## src/rtl/hamming_uart_tx_if.sv

```systemverilog
// Codeword handshake between the Hamming(7,4) encoder (master) and the UART
// serializer (slave).
interface hamming_uart_tx_if;
  logic [6:0] code_in;
  logic       valid_in;
  logic       ready_out;

  modport master (output code_in, output valid_in, input ready_out);
  modport slave  (input code_in, input valid_in, output ready_out);
endinterface

```

## src/rtl/hamming_uart_tx.sv

```systemverilog
// UART serializer for Hamming(7,4) codewords: start bit, 7 code bits LSB first,
// STOP_BITS stop bits; a one-word holding register allows gapless back-to-back frames.
module hamming_uart_tx #(
  parameter int unsigned CLKS_PER_BIT = 16,
  parameter int unsigned STOP_BITS    = 1
) (
  input  logic             clk,
  input  logic             rst_n,
  input  logic             ena,
  hamming_uart_tx_if.slave up,
  output logic             tx,
  output logic             busy,
  output logic             frame_done
);

  localparam int unsigned       BAUD_W    = (CLKS_PER_BIT > 1) ? $clog2(CLKS_PER_BIT) : 1;
  localparam logic [BAUD_W-1:0] BAUD_LAST = BAUD_W'(CLKS_PER_BIT - 1);
  localparam logic              STOP_LAST = 1'(STOP_BITS - 1);
  localparam logic [2:0]        BIT_LAST  = 3'd6;

  typedef enum logic [1:0] {IDLE, START, DATA, STOP} state_e;

  state_e            state_q, state_d;
  logic [BAUD_W-1:0] baud_q, baud_d;
  logic [2:0]        bit_q, bit_d;
  logic              stop_q, stop_d;
  logic              tx_q, tx_d;
  logic              busy_q, busy_d;
  logic              frame_done_q, frame_done_d;
  logic              hold_full_q, hold_full_d;
  logic [6:0]        hold_q, hold_d;
  logic [6:0]        shift_q, shift_d;

  logic accept;
  logic bit_end;
  logic load;

  assign up.ready_out = ena & ~hold_full_q;
  assign accept       = up.valid_in & up.ready_out;
  assign bit_end      = (baud_q == BAUD_LAST);

  // NOTE: every *_d takes its hold value before the case, so no branch can leave a latch behind.
  always_comb begin
    state_d      = state_q;
    baud_d       = bit_end ? '0 : baud_q + BAUD_W'(1);
    bit_d        = bit_q;
    stop_d       = stop_q;
    tx_d         = tx_q;
    frame_done_d = 1'b0;
    hold_full_d  = hold_full_q;
    hold_d       = hold_q;
    shift_d      = shift_q;
    load         = 1'b0;

    unique case (state_q)
      IDLE: begin
        baud_d = '0;
        tx_d   = 1'b1;
        if (hold_full_q) begin
          load    = 1'b1;
          state_d = START;
          tx_d    = 1'b0;
        end
      end

      START: begin
        if (bit_end) begin
          state_d = DATA;
          bit_d   = 3'd0;
          tx_d    = shift_q[0];
        end
      end

      DATA: begin
        if (bit_end) begin
          if (bit_q == BIT_LAST) begin
            state_d = STOP;
            stop_d  = 1'b0;
            tx_d    = 1'b1;
          end else begin
            shift_d = shift_q >> 1;
            tx_d    = shift_q[1];
            bit_d   = bit_q + 3'd1;
          end
        end
      end

      STOP: begin
        if (bit_end) begin
          if (stop_q == STOP_LAST) begin
            frame_done_d = 1'b1;
            stop_d       = 1'b0;
            // A buffered word starts its start bit straight out of the stop bit.
            if (hold_full_q) begin
              load    = 1'b1;
              state_d = START;
              tx_d    = 1'b0;
            end else begin
              state_d = IDLE;
              tx_d    = 1'b1;
            end
          end else begin
            stop_d = stop_q + 1'b1;
          end
        end
      end

      default: begin
        state_d = IDLE;
        tx_d    = 1'b1;
      end
    endcase

    if (load) begin
      shift_d     = hold_q;
      hold_full_d = 1'b0;
    end
    if (accept) begin
      hold_d      = up.code_in;
      hold_full_d = 1'b1;
    end

    busy_d = (state_d != IDLE);
  end

  // NOTE: sequential state uses <= so every flop samples the pre-edge values of its peers.
  always_ff @(posedge clk or negedge rst_n) begin
    if (!rst_n) begin
      state_q      <= IDLE;
      baud_q       <= '0;
      bit_q        <= 3'd0;
      stop_q       <= 1'b0;
      tx_q         <= 1'b1;
      busy_q       <= 1'b0;
      frame_done_q <= 1'b0;
      hold_full_q  <= 1'b0;
    end else begin
      state_q      <= state_d;
      baud_q       <= baud_d;
      bit_q        <= bit_d;
      stop_q       <= stop_d;
      tx_q         <= tx_d;
      busy_q       <= busy_d;
      frame_done_q <= frame_done_d;
      hold_full_q  <= hold_full_d;
    end
  end

  // NOTE: hold_q and shift_q are only read when hold_full_q or the FSM qualifies them, so they carry no reset.
  always_ff @(posedge clk) begin
    hold_q  <= hold_d;
    shift_q <= shift_d;
  end

  assign tx         = tx_q;
  assign busy       = busy_q;
  assign frame_done = frame_done_q;

  // ready_out is low while the holding register is full, so a load and an accept never share an edge.
  assert property (@(posedge clk) disable iff (!rst_n) !(load && accept));
  assert property (@(posedge clk) disable iff (!rst_n) frame_done |=> !frame_done);

endmodule

```

## src/flat_wrapper.sv

```systemverilog
// flat-port wrapper written by rule: the top's interface ports become plain ports
module hamming_uart_tx_flat 
#(
  parameter int unsigned CLKS_PER_BIT = 16,
  parameter int unsigned STOP_BITS    = 1
)
  (clk, rst_n, ena, tx, busy, frame_done, up_code_in, up_valid_in, up_ready_out);
  hamming_uart_tx_if up_i ();
  input  logic clk;
  input  logic rst_n;
  input  logic ena;
  output logic tx;
  output logic busy;
  output logic frame_done;
  input wire logic [$bits(up_i.code_in)-1:0] up_code_in;
  input wire logic [$bits(up_i.valid_in)-1:0] up_valid_in;
  output wire logic [$bits(up_i.ready_out)-1:0] up_ready_out;
  assign up_i.code_in = up_code_in;
  assign up_i.valid_in = up_valid_in;
  assign up_ready_out = up_i.ready_out;
  hamming_uart_tx #(.CLKS_PER_BIT(CLKS_PER_BIT), .STOP_BITS(STOP_BITS)) u_core (.clk(clk), .rst_n(rst_n), .ena(ena), .up(up_i), .tx(tx), .busy(busy), .frame_done(frame_done));
endmodule
```

## config.mk

```make
export PLATFORM = asap7
export DESIGN_NAME = hamming_uart_tx_flat
export DESIGN_NICKNAME = d
export VERILOG_FILES = /design/src/rtl/hamming_uart_tx_if.sv /design/src/rtl/hamming_uart_tx.sv /design/src/flat_wrapper.sv
export SDC_FILE = /design/constraint.sdc
export NUM_CORES = 1
export LEC_CHECK = 0
export ABC_AREA = 1
export BUFFER_PORTS_ARGS = -buffer_cell BUFx4_ASAP7_75t_R
export CAP_MARGIN = 20
export CORE_ASPECT_RATIO = 0.7
export CORE_MARGIN = 1
export CORE_UTILIZATION = 59
export CORNER = BC
export CTS_CLUSTER_SIZE = 24
export DETAILED_ROUTE_END_ITERATION = 16
export PLACE_DENSITY = 0.9
export SYNTH_ARGS = -nofsm -noshare
export SYNTH_HDL_FRONTEND = slang
export SYNTH_SLANG_ARGS = --single-unit
```

## constraint.sdc

```tcl
# times in ps, capacitances in fF
create_clock -name clk -period 210 [get_ports clk]
set_input_delay 52.5 -clock clk [delete_from_list [all_inputs] [get_ports clk]]
set_output_delay 52.5 -clock clk [all_outputs]
set_load 2 [all_outputs]
```

==> key figures, run 1 <==
Outcome
  – Run status: finished, final reports clean

Power
  – Max IR drop VDD: 0.00899 V
  – Total power: 986 uW
  – Leak Pwr: 13.3 nW
  – PwrDens: 39000 mW/mm2

Cells and area
  – Area growth, synth to finish: 16.3%
  – Multi-input gate area: 11.2 um2
  – Number of fill cells: 166
  – Post-layout nets: 193
  – Register area: 9.01 um2
  – Inserted Diodes: 0
  – Ratio of cells with drive above 1 in the final layout: 25.4%
  – Non-filler cells, final: 217

Timing
  – Fin crit share: 91.2%
  – Setup TNS: 0 ps
  – Clock skew: 3.54 ps
  – Final setup fails: 0
  – Setup WS post-layout: 18.4 ps
  – Tmin final: 192 ps
  – Final hold violations: 0
  – Worst-margin pin slew: 90.6 ps
  – Fmax: 5.22 GHz
  – RSZ-0062 raised after global routing: no
  – Relative slew slack: 71.7%
  – Fin. max-slew vios: 0

Clock network
  – Root Buffer: BUFx2
  – H-tree lvl count: 1
  – Post-CTS sizing: 0
  – # clock sinks: 27
  – Worst-path clk slew: 32 ps
  – CTS tree: built
  – Max Root-Sink Buffers: 2
  – Skew-Pair Late Insertion Delay: 38 ps
  – Cts bufs inserted: 3
  – # hold bufs at CTS: 0
  – Post-CTS Setup Bufs: 0

Critical path
  – Startpoint Class: register
  – Cells along the critical path: AND2x2, BUFx4
  – FF-to-FF path depth: 6
  – Crit-path max cell delay: 60 ps
  – Max Fanout on Critical Path: 4
  – CP required: 158 ps
  – Worst setup path class: register to output pin
  – Crit. End Element: output pin
  – R2r setup slk: 20 ps
  – FF-to-FF Start: u_core.state_q[0]$_DFF_PN0_
  – Worst EP arrival: 139 ps
  – Crit-path leading delay family: flip-flops
  – Worst Path Buf+Inv: 1
  – R2r endpoint: u_core.shift_q[3]$_DFFE_PP_
  – Crit-path slowest cell: DFFASRHQNx1

Global routing
  – GRT Overall Usage: 6.58%
  – Largest net degree at the start of global routing: 16
  – Total gr overflow: 0
  – First-pass GRT wire length: 551 um
  – Vias in the first global route: 1260

Placed design
  – Post-place setup slack: 22.5 ps
  – Placer Congestion: 0.519
  – Placed instance count: 213
  – Hpwl dp: 270 um
  – IO buf count: 14

Synthesis
  – YS warnings: 1
  – Syn Std Cell Area: 21.7 um2
  – Cell variety after synth: 26
  – Yosys reg bits: 27
  – Post-synth top flop: DFFHQNx1
  – Mean Syn Cell Area: 0.146 um2
  – Asr flop ratio synth: 48.1%
  – Sequential share of the synthesized area: 41.5%
  – Cells after Synth: 149

Routing
  – DRT Pass-1 Iters: 3
  – DRT antenna net count: 0
  – DRT Wirelength: 324 um
  – Via count: 1259
  – Post-route DRC: 0
  – Vias per inst: 5.80
  – Routed WL per cell: 1.49 um
  – First DRT Iteration DRCs: 19

Floorplanning
  – Die area: 65.5 um2
  – Core ar.: 34.9 um2
  – Initial Util: 62.2%
  – Num ports: 15
  – Die X: 9.25 um
  – Die H: 7.08 um
  – Row cnt: 18

Min path
  – HP Class: input pin to asynchronous set/reset pin

Run
  – Max-capacitance violation count: 0
[report_power, final]
part | switching [mW] | internal (mW)
combinational | 0.281 | 0.201
sequential | 0.0797 | 0.315
clock | 0.0574 | 0.0521
[metrics by stage]
stage / utilization (%) / instance area (um2) / hold WS [ps]
2_1_floorplan: - / 22.2 / 26.7
3_3_place_gp: 71.1 / 24.8 / 35.6
3_5_place_dp: 71.1 / 24.8 / 37.0
4_1_cts: 72.4 / 25.3 / 10.1
5_1_grt: 72.4 / 25.3 / 7.38
6_report: 72.4 / 25.3 / 10.3
[placed cells by master (no fill, tap or decap), drive strengths merged]
cell type   n
AND2        2
AND3        7
AO21        9
AOI21      10
AOI211      2
AOI22       1
BUF        25
DFFASRHQN  13
DFFHQN     14
INV        21
NAND2      18
NAND3       8
NOR2       16
NOR3        6
OA21        2
OAI21      11
OAI22       1
TIEHI      13
XNOR2       1
XOR2        1
[routing by layer]
metal	vias up	routed length [um]	track usage [%]
M5	0	7	1.68
M7	-	0	0
M3	38	161	13.3
M1	531	-	-
M2	679	134	14.6
M6	0	0	0
M4	11	21	2.53
[area by class of cell]
type	instances	share of cell area (%)
repair buffers	21	8.08
tie cells	13	2.25
well taps	36	4.15
flip-flops and latches	27	35.7
inverters	21	3.87
clock buffers	4	1.79
multi-input cells	95	44.2
[cells by family after synthesis]
kind of cell	Yosys count	share of synthesized area, %
simple gates	57	31.1
compound gates	36	18.8
flops	27	41.5
buf+inv	26	6.91
xor+xnor	2	1.48
other cells	1	0.201
[worst max-delay path by stage]
stage,startpoint,to,slack [ps],cells after the start
3_3_place_gp,u_core.state_q[0]$_DFF_PN0_,u_core.shift_q[3]$_DFFE_PP_,28,6
5_1_grt,u_core.state_q[0]$_DFF_PN0_,u_core.shift_q[3]$_DFFE_PP_,14,6
6_report,u_core.hold_full_q$_DFFE_PN0P_,up_ready_out,18,2
2_1_floorplan,u_core.baud_q[0]$_DFF_PN0_,u_core.shift_q[0]$_DFFE_PP_,18,7
3_5_place_dp,u_core.state_q[0]$_DFF_PN0_,u_core.shift_q[3]$_DFFE_PP_,22,6
4_1_cts,u_core.hold_full_q$_DFFE_PN0P_,up_ready_out,18,2
[synthesized netlist by cell type (2+ instances only)]
cell	n	share of area (%)
NOR2x2	3	2.0
NAND3x1	8	5.9
AOI21x1	10	5.4
DFFASRHQNx1	13	23
NAND2x1	8	3.2
NOR2x1	13	5.2
NAND2x2	10	6.7
AND3x1	7	2.8
NOR3x1	6	4.4
OA21x2	2	0.94
AND2x2	2	0.81
AOI211x1	2	1.6
AO21x1	9	3.6
INVx1	19	3.8
BUFx4f	2	1.1
DFFHQNx1	14	19
OAI21x1	11	5.9
BUFx2	2	0.67
[flip-flops by register name, indices dropped and copies added (netlist names), 2 cells and up]
signal,cells
u_core.baud_q,4
u_core.bit_q,3
u_core.hold_q,7
u_core.shift_q,7
u_core.state_q,2
(Power assumes the default switching activity.)
==> inputs of run 2 (changes only) <==
HOLD_SLACK_MARGIN = 12.0   (was default)
==> key figures, run 2 (synthesis results as in run 1) <==
Cells and area
  – Top Registers: u_core.hold_q x7, u_core.shift_q x7, u_core.baud_q x4 (unchanged)
  – Ratio of cells with drive above 1 in the final layout: 25.8% (was 25.4%)
  – Post-layout util: 72.6% (was 72.4%)
  – Non-filler cells, final: 218 (was 217)
  – Commonest cells after routing, fill and taps aside: 19 x INVx1, 14 x BUFx4, 14 x DFFHQNx1 (unchanged)
  – Post-route cell area: 25.3 um2 (about the same)
  – Inserted Diodes: 0 (unchanged)
  – Number of fill cells: 164 (was 166)
  – Most common cell after layout, fill and taps aside: INVx1 (unchanged)
  – Post-layout nets: 194 (was 193)
  – Area growth, synth to finish: 16.6% (was 16.3%)

Critical path
  – Crit-path max cell delay: 60 ps (about the same)
  – Crit. End Element: output pin (unchanged)
  – Worst setup path class: register to output pin (unchanged)
  – R2r endpoint: u_core.shift_q[3]$_DFFE_PP_ (unchanged)
  – Worst EP arrival: 139 ps (about the same)
  – Max Fanout on Critical Path: 4 (unchanged)
  – CP required: 158 ps (about the same)
  – R2r setup slk: 20 ps (about the same)
  – Crit-path slowest cell: DFFASRHQNx1 (unchanged)
  – FF-to-FF path depth: 6 (unchanged)
  – Startpoint Class: register (unchanged)
  – Cells along the critical path: AND2x2, BUFx4 (unchanged)
  – FF-to-FF Start: u_core.state_q[0]$_DFF_PN0_ (unchanged)

Placed design
  – Hpwl dp: 270 um (unchanged)
  – Area after DPL: 24.8 um2 (unchanged)
  – Placer Congestion: 0.519 (unchanged)
  – Post-place setup slack: 22.5 ps (unchanged)
  – Placed instance count: 213 (unchanged)
  – IO buf count: 14 (unchanged)

Timing
  – Fin crit share: 91.2% (about the same)
  – Final setup fails: 0 (unchanged)
  – RSZ-0062 raised after global routing: no (unchanged)
  – Setup WS post-layout: 18.4 ps (about the same)
  – Clock skew: 3.51 ps (was 3.54 ps)
  – Tmin final: 192 ps (about the same)
  – Relative slew slack: 71.7% (about the same)
  – Fmax: 5.22 GHz (about the same)
  – Setup TNS: 0 ps (unchanged)
  – Worst-margin pin slew: 90.6 ps (about the same)
  – Final hold violations: 0 (unchanged)
  – Hold WS: 21.6 ps (was 10.3 ps)
  – Fin. max-slew vios: 0 (unchanged)

Clock network
  – CTS tree: built (unchanged)
  – H-tree lvl count: 1 (unchanged)
  – # clock sinks: 27 (unchanged)
  – Skew-Pair Late Insertion Delay: 38 ps (about the same)
  – Post-CTS sizing: 0 (unchanged)
  – Root Buffer: BUFx2 (unchanged)
  – Worst-path clk slew: 32 ps (about the same)
  – Cts bufs inserted: 3 (unchanged)
  – # hold bufs at CTS: 1 (was 0)
  – Max Root-Sink Buffers: 2 (unchanged)
  – Post-CTS Setup Bufs: 0 (unchanged)

Routing
  – First DRT Iteration DRCs: 12 (was 19)
  – Routed WL per cell: 1.49 um (about the same)
  – DRT Wirelength: 324 um (unchanged)
  – DRT antenna net count: 0 (unchanged)
  – DRT Pass-1 Iters: 3 (unchanged)
  – Vias per inst: 5.74 (was 5.80)
  – Via count: 1252 (was 1259)
  – Post-route DRC: 0 (unchanged)

Power
  – Leak Pwr: 13.4 nW (was 13.3 nW)
  – PwrDens: 38900 mW/mm2 (was 39000 mW/mm2)
  – Switching Power: 418 uW (about the same)
  – Sequential power share: 40.1% (was 40.0%)
  – Sw Ratio: 42.3% (was 42.4%)
  – Total power: 986 uW (about the same)
  – Max IR drop VDD: 0.00898 V (was 0.00899 V)
  – Combinational group share of total power: 48.8% (was 48.9%)
  – Internal power: 569 uW (was 568 uW)
  – Clock Power Share: 11.1% (about the same)

Global routing
  – Vias in the first global route: 1267 (was 1260)
  – Total gr overflow: 0 (unchanged)
  – Largest net degree at the start of global routing: 16 (unchanged)
  – GRT Overall Usage: 6.59% (was 6.58%)
  – First-pass GRT wire length: 551 um (unchanged)

Outcome
  – Run status: finished, final reports clean (unchanged)

Floorplanning
  – Die H: 7.08 um (unchanged)
  – Row cnt: 18 (unchanged)
  – Die X: 9.25 um (unchanged)
  – Num ports: 15 (unchanged)
  – Die area: 65.5 um2 (unchanged)
  – Core ar.: 34.9 um2 (unchanged)
  – Initial Util: 62.2% (unchanged)

Run
  – Max-capacitance violation count: 0 (unchanged)

Min path
  – HP Class: input pin to asynchronous set/reset pin (unchanged)
==> run 2: cell types whose count changed in the layout (fill, tap and decap cells not counted) <==
cell / change
BUFx2: +1
==> run 2: metal layers <==
layer  global-route usage (%)  up-vias  share of wire (%)  wire, um
M1                          -      533                  -         -
M2                       14.6      671                 41       133
M3                       13.4       37                 49       160
M4                       2.53       11                6.8        22
M5                       1.68        0                2.2         7
M6                          0        0                  0         0
M7                          0        -                  0         0
==> run 2: critical path: cells and delay by family (launching register included) <==
family        cells  cell delay [ps]
buf+inv           1               19
flops             1               60
simple gates      1               22
==> run 2: layout make-up <==
class | instances | area [um2] | share of cell area [%]
repair buffers | 22 | 2.11 | 8.34
inverters | 21 | 0.977 | 3.86
multi-input cells | 95 | 11.2 | 44.1
tie cells | 13 | 0.569 | 2.24
flip-flops and latches | 27 | 9.01 | 35.6
clock buffers | 4 | 0.452 | 1.78
well taps | 36 | 1.05 | 4.14
==> run 2: worst max path at each step <==
stage / start / to / cells past startpoint
3_5_place_dp: u_core.state_q[0]$_DFF_PN0_ / u_core.shift_q[3]$_DFFE_PP_ / 6
5_1_grt: u_core.state_q[0]$_DFF_PN0_ / u_core.shift_q[3]$_DFFE_PP_ / 6
2_1_floorplan: u_core.baud_q[0]$_DFF_PN0_ / u_core.shift_q[0]$_DFFE_PP_ / 7
6_report: u_core.hold_full_q$_DFFE_PN0P_ / up_ready_out / 2
4_1_cts: u_core.hold_full_q$_DFFE_PN0P_ / up_ready_out / 2
3_3_place_gp: u_core.state_q[0]$_DFF_PN0_ / u_core.shift_q[3]$_DFFE_PP_ / 6
==> run 2: power groups by stage <==
| stage | Sequential [mW] | Combinational [mW] | Clock, mW |
|---|---|---|---|
| 6_report | 0.395 | 0.482 | 0.109 |
| 5_1_grt | 0.400 | 0.504 | 0.115 |
| 4_1_cts | 0.395 | 0.485 | 0.110 |
| 3_5_place_dp | 0.402 | 0.482 | 0 |
| 3_3_place_gp | 0.400 | 0.473 | 0 |
| 2_1_floorplan | 0.389 | 0.424 | 0 |
==> inputs of run 3 (changes only) <==
ABC_AREA = 0   (was 1)
==> key figures, run 3 <==
Clock network
  – Root Buffer: BUFx2 (unchanged)
  – Post-CTS sizing: 0 (unchanged)
  – Cts bufs inserted: 3 (unchanged)
  – # hold bufs at CTS: 1 (unchanged)
  – Skew-Pair Late Insertion Delay: 41 ps (was 38 ps)
  – H-tree lvl count: 1 (unchanged)
  – Post-CTS Setup Bufs: 0 (unchanged)
  – CTS tree: built (unchanged)
  – # clock sinks: 27 (unchanged)
  – Worst-path clk slew: 38 ps (was 32 ps)
  – Max Root-Sink Buffers: 2 (unchanged)

Power
  – Switching Power: 377 uW (was 418 uW)
  – PwrDens: 39900 mW/mm2 (was 38900 mW/mm2)
  – Sequential power share: 38.3% (was 40.1%)
  – Leak Pwr: 13.6 nW (was 13.4 nW)
  – Internal power: 621 uW (was 569 uW)
  – Sw Ratio: 37.8% (was 42.3%)
  – Clock Power Share: 9.3% (was 11.1%)
  – Max IR drop VDD: 0.00964 V (was 0.00898 V)
  – Combinational group share of total power: 52.5% (was 48.8%)

Critical path
  – Worst Path Buf+Inv: 1 (unchanged)
  – Cells along the critical path: AND2x2, BUFx4 (unchanged)
  – Crit-path slowest cell: DFFASRHQNx1 (unchanged)
  – FF-to-FF path depth: 4 (was 6)
  – Crit. End Element: output pin (unchanged)
  – R2r setup slk: 28 ps (was 20 ps)
  – R2r endpoint: u_core.shift_q[1]$_DFFE_PP_ (was u_core.shift_q[3]$_DFFE_PP_)
  – Crit-path max cell delay: 61 ps (was 60 ps)
  – Crit-path leading delay family: flip-flops (unchanged)
  – CP required: 158 ps (about the same)
  – Worst EP arrival: 147 ps (was 139 ps)
  – Worst setup path class: register to output pin (unchanged)
  – FF-to-FF Start: u_core.state_q[1]$_DFF_PN0_ (was u_core.state_q[0]$_DFF_PN0_)
  – Startpoint Class: register (unchanged)
  – Max Fanout on Critical Path: 6 (was 4)

Routing
  – DRT M2 WL: 136 um (was 133 um)
  – Via count: 1523 (was 1252)
  – DRT Wirelength: 366 um (was 324 um)
  – Routed WL per cell: 1.66 um (was 1.49 um)
  – Vias per inst: 6.89 (was 5.74)
  – First DRT Iteration DRCs: 29 (was 12)
  – DRT antenna net count: 0 (unchanged)
  – DRT Pass-1 Iters: 2 (was 3)
  – M3 wire length: 175 um (was 160 um)
  – Post-route DRC: 0 (unchanged)
  – Routed M4 length: 50 um (was 22 um)

Cells and area
  – Area growth, synth to finish: 13.6% (was 16.6%)
  – Number of fill cells: 160 (was 164)
  – Top Registers: u_core.hold_q x7, u_core.shift_q x7, u_core.baud_q x4 (unchanged)
  – Commonest cells after routing, fill and taps aside: 19 x INVx1, 14 x BUFx4, 14 x DFFHQNx1 (unchanged)
  – Ratio of cells with drive above 1 in the final layout: 30.8% (was 25.8%)
  – Inserted Diodes: 0 (unchanged)
  – Most common cell after layout, fill and taps aside: INVx1 (unchanged)
  – Multi-input gate area: 11.0 um2 (was 11.2 um2)
  – Register area: 9.01 um2 (unchanged)
  – Post-layout nets: 197 (was 194)

Placed design
  – IO buf count: 14 (unchanged)
  – Hpwl dp: 283 um (was 270 um)
  – Post-place setup slack: 30.5 ps (was 22.5 ps)
  – Placer Congestion: 0.500 (was 0.519)

Synthesis
  – Cell variety after synth: 32 (was 26)
  – Cells after Synth: 158 (was 149)
  – Mean Syn Cell Area: 0.139 um2 (was 0.146 um2)
  – Share of the synthesized area in the top cell type: 22.4% (was 22.7%)
  – Most area-consuming cells after synthesis: DFFASRHQNx1 22%, DFFHQNx1 19%, OA21x2 4.2% (was DFFASRHQNx1 23%, DFFHQNx1 19%, NAND2x2 6.7%)
  – YS warnings: 1 (unchanged)
  – Syn Std Cell Area: 22.0 um2 (was 21.7 um2)
  – Post-synth top flop: DFFHQNx1 (unchanged)
  – Synth area leader: DFFASRHQNx1 (unchanged)
  – Count leader, synth: INVx1 (unchanged)
  – Most common library cells after synthesis: 19 x INVx1, 14 x DFFHQNx1, 13 x DFFASRHQNx1, 10 x NAND2x1 (was 19 x INVx1, 14 x DFFHQNx1, 13 x DFFASRHQNx1, 13 x NOR2x1, 11 x OAI21x1)
  – Compound-Gate Fraction of Synth Area: 21.8% (was 18.8%)
  – Adder-cell area share of the yosys netlist: 0% (unchanged)
  – Xor/xnor share of the synthesized area: 1.46% (was 1.48%)
  – Simple-gate area share of the yosys netlist: 26.7% (was 31.1%)
  – Combinational family with the most area after synthesis: simple AND/OR/NAND/NOR gates (unchanged)
  – Yosys reg bits: 27 (unchanged)
  – Sequential share of the synthesized area: 41.0% (was 41.5%)
  – Asr flop ratio synth: 48.1% (unchanged)

Timing
  – Clock skew: 4.34 ps (was 3.51 ps)
  – Relative slew slack: 79.2% (was 71.7%)
  – Setup TNS: 0 ps (unchanged)
  – Fmax: 5.02 GHz (was 5.22 GHz)
  – Fin crit share: 94.9% (was 91.2%)
  – Fin. max-slew vios: 0 (unchanged)
  – RSZ-0062 raised after global routing: no (unchanged)
  – Tmin final: 199 ps (was 192 ps)
  – Setup WS post-layout: 10.8 ps (was 18.4 ps)
  – Final setup fails: 0 (unchanged)
  – Worst-margin pin slew: 66.5 ps (was 90.6 ps)
  – Final hold violations: 0 (unchanged)

Floorplanning
  – Die H: 7.11 um (was 7.08 um)
  – Num ports: 15 (unchanged)
  – Die X: 9.30 um (was 9.25 um)
  – Initial Util: 62.5% (was 62.2%)
  – Die area: 66.1 um2 (was 65.5 um2)
  – Core ar.: 35.2 um2 (was 34.9 um2)
  – Row cnt: 18 (unchanged)

Global routing
  – First-pass GRT wire length: 624 um (was 551 um)
  – Vias in the first global route: 1385 (was 1267)
  – GRT Overall Usage: 7.21% (was 6.59%)
  – Largest net degree at the start of global routing: 18 (was 16)
  – Total gr overflow: 0 (unchanged)

Outcome
  – Run status: finished, final reports clean (unchanged)

Min path
  – HP Class: input pin to asynchronous set/reset pin (unchanged)

Run
  – Max-capacitance violation count: 0 (unchanged)
## run 3: cell type report
class / count / area share [%]
timing repair buffer: 23 / 8.81
tie: 13 / 2.28
tap: 36 / 4.20
multi-input combinational: 99 / 44.0
sequential: 27 / 36.1
inverter: 19 / 3.33
clock inverter: 1 / 0.467
clock buffer: 3 / 0.876
## run 3: stage by stage
step	hold slack [ps]	cells	total power, mW	util [%]	instance area, um2
after floorplan	26.7	170	0.846	-	22.5
after global placement	43.1	216	0.898	69.9	24.6
after detailed placement	43.5	216	0.907	69.9	24.6
after CTS	18.4	221	0.994	71.0	25.0
after global routing	17.4	221	1.03	71.0	25.0
final	17.5	221	0.998	71.0	25.0
## run 3: worst max-delay path by stage
stage                              startpoint                           to  depth (start not counted)
2_1_floorplan      u_core.baud_q[0]$_DFF_PN0_  u_core.shift_q[1]$_DFFE_PP_                          7
3_3_place_gp      u_core.state_q[1]$_DFF_PN0_  u_core.shift_q[0]$_DFFE_PP_                          4
3_5_place_dp      u_core.state_q[1]$_DFF_PN0_  u_core.shift_q[0]$_DFFE_PP_                          4
4_1_cts        u_core.hold_full_q$_DFFE_PN0P_                 up_ready_out                          2
5_1_grt        u_core.hold_full_q$_DFFE_PN0P_                 up_ready_out                          2
6_report       u_core.hold_full_q$_DFFE_PN0P_                 up_ready_out                          2
## run 3: routing by layer
metal	GRT usage (%)	part of all wire, %	up-vias
M5	0.998	1.4	0
M3	14.1	48	110
M1	-	-	588
M7	0	0	-
M2	17.0	37	815
M6	0	0	0
M4	2.84	14	10
## run 3: kinds of logic after synthesis
group,count (synthesis)
AO/OA/AOI/OAI,36
XOR/XNOR,2
buffers and inverters,31
flip-flops,27
other,1
AND/OR/NAND/NOR,61
## run 3: power groups by stage
stage | clock network (mW) | logic (mW) | registers [mW]
global placement | 0 | 0.509 | 0.389
global route | 0.0964 | 0.544 | 0.386
CTS | 0.0922 | 0.520 | 0.383
floorplan | 0 | 0.462 | 0.384
finish | 0.0923 | 0.523 | 0.382
detailed placement | 0 | 0.517 | 0.390
